`src/rtl/ex_alu_unit_if.sv`:
```
// Bundle of the ID/EX-side inputs and registered EX/MA-side outputs of ex_alu_unit.
// Defining EX_ALU_OVERFLOW_EN adds the registered overflow flag to the bundle.
interface ex_alu_unit_if #(parameter int WIDTH = 32);
    logic             en;
    logic [WIDTH-1:0] npc;
    logic [WIDTH-1:0] rs_val;
    logic [WIDTH-1:0] rt_val;
    logic [WIDTH-1:0] imm32;
    logic [5:0]       funct;
    logic [1:0]       alu_op;
    logic             alu_src;

    logic [2:0]       alu_ctrl;
    logic [WIDTH-1:0] alu_out;
    logic             zero;
    logic [WIDTH-1:0] branch_target;
    logic [WIDTH-1:0] rt_pass;
`ifdef EX_ALU_OVERFLOW_EN
    logic             overflow;

    modport master (
        output en, npc, rs_val, rt_val, imm32, funct, alu_op, alu_src,
        input  alu_ctrl, alu_out, zero, branch_target, rt_pass, overflow
    );

    modport slave (
        input  en, npc, rs_val, rt_val, imm32, funct, alu_op, alu_src,
        output alu_ctrl, alu_out, zero, branch_target, rt_pass, overflow
    );
`else
    modport master (
        output en, npc, rs_val, rt_val, imm32, funct, alu_op, alu_src,
        input  alu_ctrl, alu_out, zero, branch_target, rt_pass
    );

    modport slave (
        input  en, npc, rs_val, rt_val, imm32, funct, alu_op, alu_src,
        output alu_ctrl, alu_out, zero, branch_target, rt_pass
    );
`endif
endinterface

```
`src/rtl/ex_alu_unit.sv`:
```
// Execute stage: ALU-control decode, ALU with zero flag and branch-target adder, all registered.
// Optional macro EX_ALU_OVERFLOW_EN adds a registered signed-overflow flag for add/sub.
module ex_alu_unit #(
    parameter int WIDTH = 32
) (
    input  logic          clk,
    input  logic          reset,
    ex_alu_unit_if.slave  bus
);

    localparam logic [2:0] OP_AND = 3'b000;
    localparam logic [2:0] OP_OR  = 3'b001;
    localparam logic [2:0] OP_ADD = 3'b010;
    localparam logic [2:0] OP_XOR = 3'b011;
    localparam logic [2:0] OP_NOR = 3'b100;
    localparam logic [2:0] OP_SUB = 3'b110;
    localparam logic [2:0] OP_SLT = 3'b111;

    logic [2:0]       ctrl;
    logic [WIDTH-1:0] op_b;
    logic [WIDTH-1:0] result;
    logic [WIDTH-1:0] target;
    logic             ovf;

    always_comb begin
        ctrl = OP_ADD;
        case (bus.alu_op)
            2'b00: ctrl = OP_ADD;
            2'b01: ctrl = OP_SUB;
            2'b11: ctrl = OP_OR;
            2'b10: begin
                case (bus.funct)
                    6'b100000: ctrl = OP_ADD;
                    6'b100010: ctrl = OP_SUB;
                    6'b100100: ctrl = OP_AND;
                    6'b100101: ctrl = OP_OR;
                    6'b100110: ctrl = OP_XOR;
                    6'b100111: ctrl = OP_NOR;
                    6'b101010: ctrl = OP_SLT;
                    default:   ctrl = OP_ADD;
                endcase
            end
            default: ctrl = OP_ADD;
        endcase
    end

    assign op_b = bus.alu_src ? bus.imm32 : bus.rt_val;

    // Unused code 101 falls to the default and yields 0.
    always_comb begin
        result = '0;
        ovf    = 1'b0;
        case (ctrl)
            OP_ADD: begin
                result = bus.rs_val + op_b;
                ovf    = (bus.rs_val[WIDTH-1] == op_b[WIDTH-1]) &&
                         (result[WIDTH-1] != bus.rs_val[WIDTH-1]);
            end
            OP_SUB: begin
                result = bus.rs_val - op_b;
                ovf    = (bus.rs_val[WIDTH-1] != op_b[WIDTH-1]) &&
                         (result[WIDTH-1] != bus.rs_val[WIDTH-1]);
            end
            OP_AND:  result = bus.rs_val & op_b;
            OP_OR:   result = bus.rs_val | op_b;
            OP_XOR:  result = bus.rs_val ^ op_b;
            OP_NOR:  result = ~(bus.rs_val | op_b);
            OP_SLT:  result = {{(WIDTH-1){1'b0}}, ($signed(bus.rs_val) < $signed(op_b))};
            default: result = '0;
        endcase
    end

    assign target = bus.npc + {bus.imm32[WIDTH-3:0], 2'b00};

    always_ff @(posedge clk) begin
        if (!reset) begin
            bus.alu_ctrl      <= '0;
            bus.alu_out       <= '0;
            bus.zero          <= 1'b0;
            bus.branch_target <= '0;
            bus.rt_pass       <= '0;
        end else if (bus.en) begin
            bus.alu_ctrl      <= ctrl;
            bus.alu_out       <= result;
            bus.zero          <= (result == '0);
            bus.branch_target <= target;
            bus.rt_pass       <= bus.rt_val;
        end
    end

`ifdef EX_ALU_OVERFLOW_EN
    always_ff @(posedge clk) begin
        if (!reset) begin
            bus.overflow <= 1'b0;
        end else if (bus.en) begin
            bus.overflow <= ovf;
        end
    end
`else
    logic unused_ovf;
    assign unused_ovf = ovf;
`endif

endmodule

```
`src/flat_wrapper.sv`:
```
// flat-port wrapper written by rule: the top's interface ports become plain ports
module ex_alu_unit_flat 
#(
    parameter int WIDTH = 32
)
  (clk, reset, bus_en, bus_npc, bus_rs_val, bus_rt_val, bus_imm32, bus_funct, bus_alu_op, bus_alu_src, bus_alu_ctrl, bus_alu_out, bus_zero, bus_branch_target, bus_rt_pass);
  ex_alu_unit_if #(.WIDTH(WIDTH)) bus_i ();
  input  logic clk;
  input  logic reset;
  input wire logic [$bits(bus_i.en)-1:0] bus_en;
  input wire logic [$bits(bus_i.npc)-1:0] bus_npc;
  input wire logic [$bits(bus_i.rs_val)-1:0] bus_rs_val;
  input wire logic [$bits(bus_i.rt_val)-1:0] bus_rt_val;
  input wire logic [$bits(bus_i.imm32)-1:0] bus_imm32;
  input wire logic [$bits(bus_i.funct)-1:0] bus_funct;
  input wire logic [$bits(bus_i.alu_op)-1:0] bus_alu_op;
  input wire logic [$bits(bus_i.alu_src)-1:0] bus_alu_src;
  output wire logic [$bits(bus_i.alu_ctrl)-1:0] bus_alu_ctrl;
  output wire logic [$bits(bus_i.alu_out)-1:0] bus_alu_out;
  output wire logic [$bits(bus_i.zero)-1:0] bus_zero;
  output wire logic [$bits(bus_i.branch_target)-1:0] bus_branch_target;
  output wire logic [$bits(bus_i.rt_pass)-1:0] bus_rt_pass;
  assign bus_i.en = bus_en;
  assign bus_i.npc = bus_npc;
  assign bus_i.rs_val = bus_rs_val;
  assign bus_i.rt_val = bus_rt_val;
  assign bus_i.imm32 = bus_imm32;
  assign bus_i.funct = bus_funct;
  assign bus_i.alu_op = bus_alu_op;
  assign bus_i.alu_src = bus_alu_src;
  assign bus_alu_ctrl = bus_i.alu_ctrl;
  assign bus_alu_out = bus_i.alu_out;
  assign bus_zero = bus_i.zero;
  assign bus_branch_target = bus_i.branch_target;
  assign bus_rt_pass = bus_i.rt_pass;
  ex_alu_unit #(.WIDTH(WIDTH)) u_core (.clk(clk), .reset(reset), .bus(bus_i));
endmodule
```
`config.mk`:
```
export PLATFORM = asap7
export DESIGN_NAME = ex_alu_unit_flat
export DESIGN_NICKNAME = d
export VERILOG_FILES = /design/src/rtl/ex_alu_unit_if.sv /design/src/rtl/ex_alu_unit.sv /design/src/flat_wrapper.sv
export SDC_FILE = /design/constraint.sdc
export NUM_CORES = 1
export LEC_CHECK = 0
export BUFFER_PORTS_ARGS = -buffer_cell BUFx2_ASAP7_75t_R
export CAP_MARGIN = 0
export CORE_MARGIN = 1.2
export CORE_UTILIZATION = 59
export CORNER = TC
export DETAILED_ROUTE_END_ITERATION = 8
export PLACE_DENSITY = 0.83
export SYNTH_ARGS = -nofsm -noshare
export SYNTH_HDL_FRONTEND = slang
export SYNTH_SLANG_ARGS = --single-unit
```
`constraint.sdc`:
```
# times in ps, capacitances in fF
create_clock -name clk -period 1000 [get_ports clk]
set_input_delay 50 -clock clk [delete_from_list [all_inputs] [get_ports clk]]
set_output_delay 50 -clock clk [all_outputs]
set_load 0.5 [all_outputs]
```
==> impl_metrics.json, run 1 <==
{
  "outcome": "completed",
  "final_layout_size_suffix_gt1_frac": 0.4965,
  "wire_per_inst_um": 2.744,
  "io_pins": 240,
  "ff2ff_setup_slack_ps": 879,
  "synth_nets": 1804,
  "placed_cell_area_um2": 203.1,
  "syn_inst": 1661,
  "worst_pin_slew_ps": 232.8,
  "numClockSinks": 100,
  "wl_m3_um": 2700,
  "maxSlewHeadroom": 0.2726,
  "cp_max_fo": 81,
  "final_max_slew_viol_count": 0,
  "synth_comb_area_leader": "compound AO/OA/AOI/OAI gates",
  "grt_usage": 0.1518,
  "die_w_um": 20.29,
  "max_freq_mhz": 1153,
  "root_buffer": "BUFx4",
  "dp_hpwl_um": 4321,
  "vias": 16720,
  "fin_skew_ps": 0,
  "start_kind": "input port",
  "fin_crit_sh": 0.8674,
  "m4_length_um": 757,
  "crit_required_ps": 1059,
  "first_global_vias": 15000,
  "synthTopCellsByArea": "DFFHQNx1 (15%), OA211x2 (8.5%), AND2x2 (7.4%)",
  "io_buffers": 239,
  "rsz0062_at_grt": "no",
  "yosysSeqAreaShare": 0.1545,
  "synth-async-reset-ratio": 0,
  "h-tree-depth": 3,
  "setup_viol": 0,
  "arrival_ps": 926,
  "vdd_drop_max_uv": 1078,
  "fin_area_um2": 205.4,
  "synth_compound_area_frac": 0.3309,
  "fp.dieArea_um2": 411.6,
  "synth.most_common_cell": "INVx1",
  "die_y_um": 20.29,
  "powerDensity_nw_per_um2": 2314,
  "syn_area_per_cell_um2": 0.1137,
  "grt_max_degree": 99,
  "synth_common_cells": "INVx1 (173), AND2x2 (160), NAND2x1 (149), OA211x2 (138), AO21x1 (116)",
  "numCtsBuffers": 9,
  "initial_core_util": 0.6036,
  "ys_ff_latch": 100,
  "m2_length_um": 1597,
  "gp_congestion": 0.6424,
  "hold_class": "in -> reg",
  "yosys_warnings": 1,
  "ys_types": 46,
  "nNetsFinal": 1971,
  "synth.largest_area_cell": "DFFHQNx1",
  "crit_top_cell": "OR5x1",
  "drc": 0,
  "grt_pass1_wl_um": 7903,
  "cap_violations": 0,
  "synthSimpleGateAreaFrac": 0.2705,
  "gr-total-overflow": 0,
  "diodes": 0,
  "timing.rr.start": "u_core.bus.alu_out[30]$_SDFFE_PN0P_",
  "crit_type": "in -> reg",
  "synthXorXnorAreaFrac": 0.09940,
  "cp-endpoint": "u_core.bus.zero$_SDFFE_PN0P_",
  "finalCriticalPeriod_ps": 867.4,
  "cts-resized-gates": 0,
  "clockBufferDepth": 2,
  "postRouteAntennaNets": 0,
  "drt_wl_total_um": 5386,
  "rr_worst_depth": 3,
  "fill_cells": 1741,
  "cp_slowest_cell": "NAND2x1",
  "end_kind": "register",
  "drt_iter0_drc": 424,
  "via_per_inst": 8.516,
  "synth_ff_type": "DFFHQNx1",
  "worstPathCellList": "BUFx2, BUFx6f, NAND2x1, OAI21x1, XNOR2x2, AND4x1, AND3x1, AO22x1, AOI211x1, OR3x1, AOI21x1, AOI21x1, MAJx2, MAJx2, FAx1, INVx1, AO22x1, AO221x1, OR4x1, OR4x1, OR5x1, OR5x1, OR5x1, NAND2x1",
  "finish.utilization": 0.6567,
  "yosys.area_share.adder": 0.06372,
  "clock_latency_ps": 73,
  "cts_tree": "done",
  "path_clk_slew_ps": 31,
  "core.rowCount": 65,
  "yosys.area.top_type_share": 0.1545,
  "setup.worst_path.start": "bus_alu_src",
  "leakage_nw": 161.7,
  "synth_area_um2": 188.8,
  "r2r_end": "u_core.bus.alu_out[30]$_SDFFE_PN0P_",
  "dr.pass1.iters": 4,
  "area_growth_pct": 8.789,
  "max_stage_delay_ps": 51,
  "floorplan.core_area_um2": 312.7,
  "hold_viol_final": 0,
  "tns_ps": 0
}
==> worst max-delay path, delay by kind of cell <==
kind,cells,cell delay (ps)
xor+xnor,1,51
simple gates,10,406
compound gates,7,195
buf+inv,3,73
fa+ha+maj,3,84
==> report_power, final <==
group | internal [mW] | switching [mW] | total, mW
combinational | 0.132 | 0.135 | 0.267
sequential | 0.130 | 0.00597 | 0.136
clock | 0.0264 | 0.0459 | 0.0723
total | 0.289 | 0.187 | 0.475
==> cells in the final DEF, fill, tap and decap left out, types with 2 or more instances in the layout <==
| cell type | count |
|---|---|
| OAI21x1 | 35 |
| AO21x1 | 116 |
| BUFx6f | 2 |
| MAJx2 | 87 |
| AND4x1 | 34 |
| AND5x1 | 5 |
| AO31x2 | 12 |
| AOI21x1 | 31 |
| NOR3x1 | 3 |
| AOI22x1 | 4 |
| OR4x1 | 25 |
| AO32x1 | 25 |
| AND2x2 | 160 |
| INVx1 | 172 |
| OR2x2 | 32 |
| AOI211x1 | 16 |
| OR5x1 | 11 |
| AO221x1 | 24 |
| XNOR2x2 | 70 |
| BUFx3 | 5 |
| BUFx4 | 9 |
| DFFHQNx1 | 100 |
| NAND2x1 | 149 |
| AOI221x1 | 4 |
| OA31x2 | 4 |
| AO222x2 | 2 |
| AND3x1 | 60 |
| OAI22x1 | 13 |
| OA211x2 | 138 |
| OR3x1 | 43 |
| OA21x2 | 75 |
| AO22x1 | 10 |
| OA22x2 | 3 |
| AO211x2 | 9 |
| XOR2x2 | 47 |
| NOR2x1 | 39 |
| BUFx2 | 243 |
| FAx1 | 3 |
==> metal layers <==
layer / global-route usage / vias to the layer above / part of all wire
M7: 0 / - / 0
M6: 0 / 0 / 0
M5: 0.05790 / 0 / 0.061
M4: 0.04966 / 237 / 0.14
M3: 0.3276 / 1358 / 0.50
M2: 0.2993 / 8865 / 0.30
M1: - / 6257 / -
==> cell families after synthesis <==
logic type               after synthesis
adder cells (fa/ha/maj)               90
AND/OR/NAND/NOR                      564
flip-flops                           100
AO/OA/AOI/OAI                        524
buffers and inverters                266
XOR/XNOR                             117
==> what timing repair did <==
item                      4_1_cts  5_1_grt
hold buffers                    0        2
hold endpoints to repair        0        2
setup buffers                   0        0
==> cell type report <==
class | count | area (um2) | area share
tap | 130 | 3.791 | 0.01846
clock inverter | 3 | 0.7436 | 0.003621
sequential | 100 | 29.16 | 0.1420
multi-input combinational | 1295 | 144.3 | 0.7028
clock buffer | 13 | 1.385 | 0.006744
inverter | 174 | 7.669 | 0.03734
timing repair buffer | 248 | 18.30 | 0.08910
==> flip-flops by register name, indices dropped and copies added (netlist names) <==
name,cells
u_core.bus.rt_pass,32
u_core.bus.zero,1
u_core.bus.alu_ctrl,3
u_core.bus.alu_out,32
u_core.bus.branch_target,32
==> through the flow <==
| stage | hold slack [ps] | total power [mW] | instances | setup slack [ps] |
|---|---|---|---|---|
| 5_1_grt | 1.937 | 0.4883 | 1963 | 143.5 |
| 4_1_cts | 1.837 | 0.4719 | 1961 | 195.3 |
| 2_1_floorplan | 57.51 | 0.3556 | 1661 | 221.7 |
| 3_3_place_gp | 60.60 | 0.4013 | 1945 | 126.6 |
| 3_5_place_dp | 59.60 | 0.4039 | 1945 | 116.1 |
| 6_report | 6.936 | 0.4752 | 1963 | 132.6 |
==> worst min path at each step <==
stage / slack (ps) / cells after the start / start / to
after floorplan: 58 / 1 / u_core.bus.alu_out[24]$_SDFFE_PN0P_ / u_core.bus.alu_out[24]$_SDFFE_PN0P_
after global placement: 61 / 1 / u_core.bus.alu_out[24]$_SDFFE_PN0P_ / u_core.bus.alu_out[24]$_SDFFE_PN0P_
after detailed placement: 60 / 1 / u_core.bus.alu_out[24]$_SDFFE_PN0P_ / u_core.bus.alu_out[24]$_SDFFE_PN0P_
after CTS: 2 / 2 / bus_npc[1] / u_core.bus.branch_target[1]$_SDFFE_PN0P_
after global routing: 2 / 2 / bus_rt_val[29] / u_core.bus.rt_pass[29]$_SDFFE_PN0P_
final: 7 / 2 / bus_rt_val[29] / u_core.bus.rt_pass[29]$_SDFFE_PN0P_
Note: power is estimated with default switching activity, not from simulation.
==> inputs of run 2 (changes only) <==
- CELL_PAD_IN_SITES_DETAIL_PLACEMENT: unset -> 2
- CELL_PAD_IN_SITES_GLOBAL_PLACEMENT: unset -> 2
- CORE_UTILIZATION: 59 -> 37
==> impl_metrics.json, run 2 (synthesis gave the netlist of run 1 again) <==
{
  "crit_type": "in -> reg",
  "rr_worst_depth": 3,
  "timing.rr.start": "u_core.bus.alu_out[27]$_SDFFE_PN0P_",
  "root_buffer": "BUFx8",
  "final_layout_size_suffix_gt1_frac": 0.4962,
  "cts-resized-gates": 0,
  "tns_ps": 0,
  "min_path_cells": 2,
  "crit_top_cell": "OR5x1",
  "dr.pass1.iters": 4,
  "path_clk_slew_ps": 21,
  "io_buffers": 239,
  "maxSlewHeadroom": 0.2059,
  "first_global_vias": 15700,
  "dp_hpwl_um": 5402,
  "die_y_um": 24.99,
  "r2r_end": "u_core.bus.alu_out[27]$_SDFFE_PN0P_",
  "h-tree-depth": 3,
  "worstPathCellList": "BUFx2, INVx2, AO21x1, XNOR2x2, AND5x1, AO32x1, AO21x1, AOI211x1, OR3x1, AOI21x1, AOI21x1, MAJx2, MAJx2, FAx1, INVx1, AO22x1, AO221x1, OR4x1, OR4x1, OR5x1, OR5x1, OR5x1, NAND2x1",
  "arrival_ps": 905,
  "final_cell_mix": "BUFx2 (241), INVx1 (172), AND2x2 (160)",
  "drc": 0,
  "layout_setup_ws_ps": 139.9,
  "dp_worst_setup_slack_ps": 85.12,
  "placed_cell_area_um2": 204.3,
  "critPathTopFamily": "simple AND/OR/NAND/NOR gates",
  "final_common_cell": "BUFx2",
  "fin_crit_sh": 0.8601,
  "setup_viol": 0,
  "postRouteAntennaNets": 0,
  "worst_pin_slew_ps": 254.1,
  "fp.dieArea_um2": 624.4,
  "wire_per_inst_um": 3.305,
  "floorplan.core_area_um2": 504.6,
  "vias": 16820,
  "max_freq_mhz": 1163,
  "grt_max_degree": 99,
  "cts_tree": "done",
  "ff2ff_setup_slack_ps": 876,
  "fin_skew_ps": 0,
  "fin_area_um2": 206.6,
  "cts_setup_buffers": 0,
  "numClockSinks": 100,
  "diodes": 0,
  "finalCriticalPeriod_ps": 860.1,
  "vdd_drop_max_uv": 1080,
  "io_pins": 240,
  "powerDensity_nw_per_um2": 2392,
  "gp_congestion": 0.6248,
  "cp_max_fo": 24,
  "grt_pass1_wl_um": 9420,
  "clock_latency_ps": 59,
  "max_stage_delay_ps": 72,
  "initial_core_util": 0.3741,
  "grt_usage": 0.1231,
  "hold_viol_final": 0,
  "finish.utilization": 0.4094,
  "cp.depth": 23,
  "final_max_slew_viol_count": 0,
  "outcome": "completed",
  "drt_iter0_drc": 354,
  "clockBufferDepth": 2,
  "end_kind": "register",
  "crit_required_ps": 1045,
  "die_w_um": 24.99,
  "setup.worst_path.start": "bus_alu_src",
  "via_per_inst": 8.417,
  "critPathBufInv": 3,
  "nNetsFinal": 1970,
  "core.rowCount": 83,
  "hold_class": "in -> reg",
  "cap_violations": 0,
  "reg_top3": "u_core.bus.alu_out: 32 flops, u_core.bus.branch_target: 32 flops, u_core.bus.rt_pass: 32 flops",
  "cp-endpoint": "u_core.bus.zero$_SDFFE_PN0P_",
  "ctsHoldBuffers": 0,
  "numCtsBuffers": 9,
  "rsz0062_at_grt": "no",
  "area_growth_pct": 9.422,
  "leakage_nw": 162.7,
  "cp_slowest_cell": "INVx2",
  "start_kind": "input port",
  "gr-total-overflow": 0,
  "drt_wl_total_um": 6604
}
[run 2: final cells by class]
class                           count  area (um2)
Inverter                          174       7.669
Sequential cell                   100       29.16
Multi-Input combinational cell   1295       144.3
Fill cell                        3363       298.1
Clock buffer                       14       2.070
Timing Repair Buffer              247       18.30
Tap cell                          166       4.841
Clock inverter                      2      0.2041
[run 2: how the worst min path moves through the flow]
stage | start | to | slack [ps]
detailed placement | u_core.bus.alu_out[24]$_SDFFE_PN0P_ | u_core.bus.alu_out[24]$_SDFFE_PN0P_ | 60
global route | bus_npc[1] | u_core.bus.branch_target[1]$_SDFFE_PN0P_ | 17
global placement | u_core.bus.alu_out[24]$_SDFFE_PN0P_ | u_core.bus.alu_out[24]$_SDFFE_PN0P_ | 60
CTS | bus_npc[1] | u_core.bus.branch_target[1]$_SDFFE_PN0P_ | 19
finish | bus_npc[1] | u_core.bus.branch_target[1]$_SDFFE_PN0P_ | 20
floorplan | u_core.bus.alu_out[24]$_SDFFE_PN0P_ | u_core.bus.alu_out[24]$_SDFFE_PN0P_ | 58
[run 2: power breakdown]
part / switching, mW / total [mW] / internal (mW)
Combinational: 0.141 / 0.274 / 0.132
Sequential: 0.00612 / 0.137 / 0.130
Clock: 0.0444 / 0.0838 / 0.0394
[run 2: worst register-to-register path: stages, from the launching register on]
cell      delay (ps)
DFFHQNx1          50
INVx1             17
OA21x2            25
OA21x2            22
[run 2: through the flow]
step | hold WS (ps) | power, mW | std cells
2_1_floorplan | 57.51 | 0.3556 | 1661
3_3_place_gp | 60.05 | 0.4091 | 1982
3_5_place_dp | 60.47 | 0.4127 | 1982
4_1_cts | 19.15 | 0.4941 | 1998
5_1_grt | 16.84 | 0.5093 | 1998
6_report | 20.37 | 0.4942 | 1998
[run 2: routing by layer]
layer  wire length, um  share of wire  track usage  up-vias
M5                 270          0.041      0.03022        0
M4                 581          0.088      0.03553      182
M2                2322           0.35       0.2497     9521
M3                3429           0.52       0.2773      861
M7                   0              0            0        -
M1                   -              -            -     6254
M6                   0              0            0        0
==> inputs of run 3 (changes only) <==
- CTS_BUF_LIST: unset -> BUFx4_ASAP7_75t_R
==> impl_metrics.json, run 3 (synthesis gave the netlist of run 1 again) <==
{
  "outcome": "completed",
  "layout_setup_ws_ps": 150.6,
  "cp_slowest_cell": "INVx2",
  "rsz0062_at_grt": "no",
  "root_buffer": "BUFx4",
  "numClockSinks": 100,
  "p_total_mw": 0.4749,
  "vdd_drop_max_uv": 1027,
  "worstPathCellList": "BUFx2, INVx2, AO21x1, XNOR2x2, AND5x1, AO32x1, AO21x1, AOI211x1, OR3x1, AOI21x1, AOI21x1, MAJx2, MAJx2, FAx1, INVx1, AO22x1, AO221x1, OR4x1, OR4x1, OR5x1, OR5x1, OR5x1, NAND2x1",
  "die_y_um": 24.99,
  "dp_cells": 1982,
  "vias": 16790,
  "m4_length_um": 589,
  "first_global_vias": 15640,
  "min_path_cells": 2,
  "powerDensity_nw_per_um2": 2306,
  "path_clk_slew_ps": 30,
  "dr.pass1.iters": 4,
  "critPathTopFamily": "simple AND/OR/NAND/NOR gates",
  "crit_type": "in -> reg",
  "finalCriticalPeriod_ps": 849.4,
  "floorplan.core_area_um2": 504.6,
  "io_buffers": 239,
  "reg_top3": "u_core.bus.alu_out: 32 flops, u_core.bus.branch_target: 32 flops, u_core.bus.rt_pass: 32 flops",
  "hold_start": "bus_rt_val[29]",
  "cts_tree": "done",
  "r2r_end": "u_core.bus.alu_out[27]$_SDFFE_PN0P_",
  "fill_cells": 3368,
  "leakage_nw": 161.6,
  "crit_required_ps": 1056,
  "max_freq_mhz": 1177,
  "grt_max_degree": 99,
  "final_max_slew_viol_count": 0,
  "numCtsBuffers": 9,
  "fin_area_um2": 205.9,
  "final_layout_size_suffix_gt1_frac": 0.4967,
  "cap_violations": 0,
  "fin_skew_ps": 0,
  "hold-path-endpoint": "u_core.bus.rt_pass[29]$_SDFFE_PN0P_",
  "initial_core_util": 0.3741,
  "seq_area_um2": 29.16,
  "wl_m3_um": 3406,
  "drt_iter0_drc": 336,
  "drt_wl_total_um": 6579,
  "setup_viol": 0,
  "tns_ps": 0,
  "via_per_inst": 8.394,
  "diodes": 0,
  "timing.rr.start": "u_core.bus.alu_out[27]$_SDFFE_PN0P_",
  "crit_top_cell": "OR5x1",
  "grt_pass1_wl_um": 9395,
  "hold_slack_ps": 8.982,
  "critPathBufInv": 3,
  "start_kind": "input port",
  "dp_worst_setup_slack_ps": 85.12,
  "final_cell_mix": "BUFx2 (241), INVx1 (172), AND2x2 (160)",
  "rr_worst_depth": 3,
  "gr-total-overflow": 0,
  "cp_max_fo": 24,
  "area_growth_pct": 9.090,
  "multiInputGateArea_um2": 144.3,
  "nNetsFinal": 1972,
  "hold_viol_final": 0,
  "fp.dieArea_um2": 624.4,
  "core.rowCount": 83,
  "maxSlewHeadroom": 0.1942,
  "wire_per_inst_um": 3.290,
  "postRouteAntennaNets": 0,
  "max_stage_delay_ps": 71,
  "dp_hpwl_um": 5402,
  "drc": 0,
  "ff2ff_setup_slack_ps": 874,
  "grt_usage": 0.1229,
  "h-tree-depth": 3,
  "end_kind": "register",
  "final_common_cell": "BUFx2",
  "arrival_ps": 905,
  "instances_no_fill": 2000,
  "io_pins": 240,
  "hold_class": "in -> reg",
  "placed_cell_area_um2": 204.3,
  "worst_pin_slew_ps": 257.9,
  "clock_latency_ps": 71,
  "m2_length_um": 2310,
  "gp_congestion": 0.6248,
  "die_w_um": 24.99,
  "finish.utilization": 0.4081,
  "fin_crit_sh": 0.8494,
  "clockBufferDepth": 2
}
## run 3: cell types whose count changed in the layout (fill, tap and decap cells not counted), sizes merged
cell / change
INV: +3
BUF: -1
## run 3: worst reg2reg max path, delay by kind of cell (launching register included)
family          cells  stage delay [ps]
flops               1               53
compound gates      2               47
buf+inv             1               17
## run 3: layer usage
metal | GRT usage | vias up | share of wire
M1 | - | 6258 | -
M2 | 0.2490 | 9475 | 0.35
M3 | 0.2755 | 869 | 0.52
M4 | 0.03597 | 185 | 0.090
M5 | 0.03139 | 0 | 0.041
M6 | 0 | 0 | 0
M7 | 0 | - | 0
## run 3: repair_timing
action	in CTS	in global routing
endpoints found under the setup margin	0	0
gates resized for setup	0	0
endpoints found under the hold margin	0	2
hold buffers	0	2
setup buffers	0	0
## run 3: how the worst max path moves through the flow
stage / startpoint / endpoint / slack (ps) / depth (start not counted)
floorplan: bus_alu_src / u_core.bus.zero$_SDFFE_PN0P_ / 222 / 26
global placement: bus_alu_src / u_core.bus.zero$_SDFFE_PN0P_ / 96 / 23
detailed placement: bus_alu_src / u_core.bus.zero$_SDFFE_PN0P_ / 85 / 23
CTS: bus_alu_src / u_core.bus.zero$_SDFFE_PN0P_ / 166 / 23
global route: bus_alu_src / u_core.bus.zero$_SDFFE_PN0P_ / 140 / 23
finish: bus_alu_src / u_core.bus.zero$_SDFFE_PN0P_ / 151 / 23
## run 3: where the power goes
part | switching (mW) | internal (mW)
clock | 0.0435 | 0.0219
sequential | 0.00610 | 0.130
combinational | 0.141 | 0.132
## run 3: layout make-up
| type | count | area share |
|---|---|---|
| clock inverter | 5 | 0.001841 |
| inverter | 174 | 0.03724 |
| timing repair buffer | 249 | 0.08956 |
| tap | 166 | 0.02350 |
| multi-input combinational | 1295 | 0.7008 |
| sequential | 100 | 0.1416 |
| clock buffer | 11 | 0.005451 |
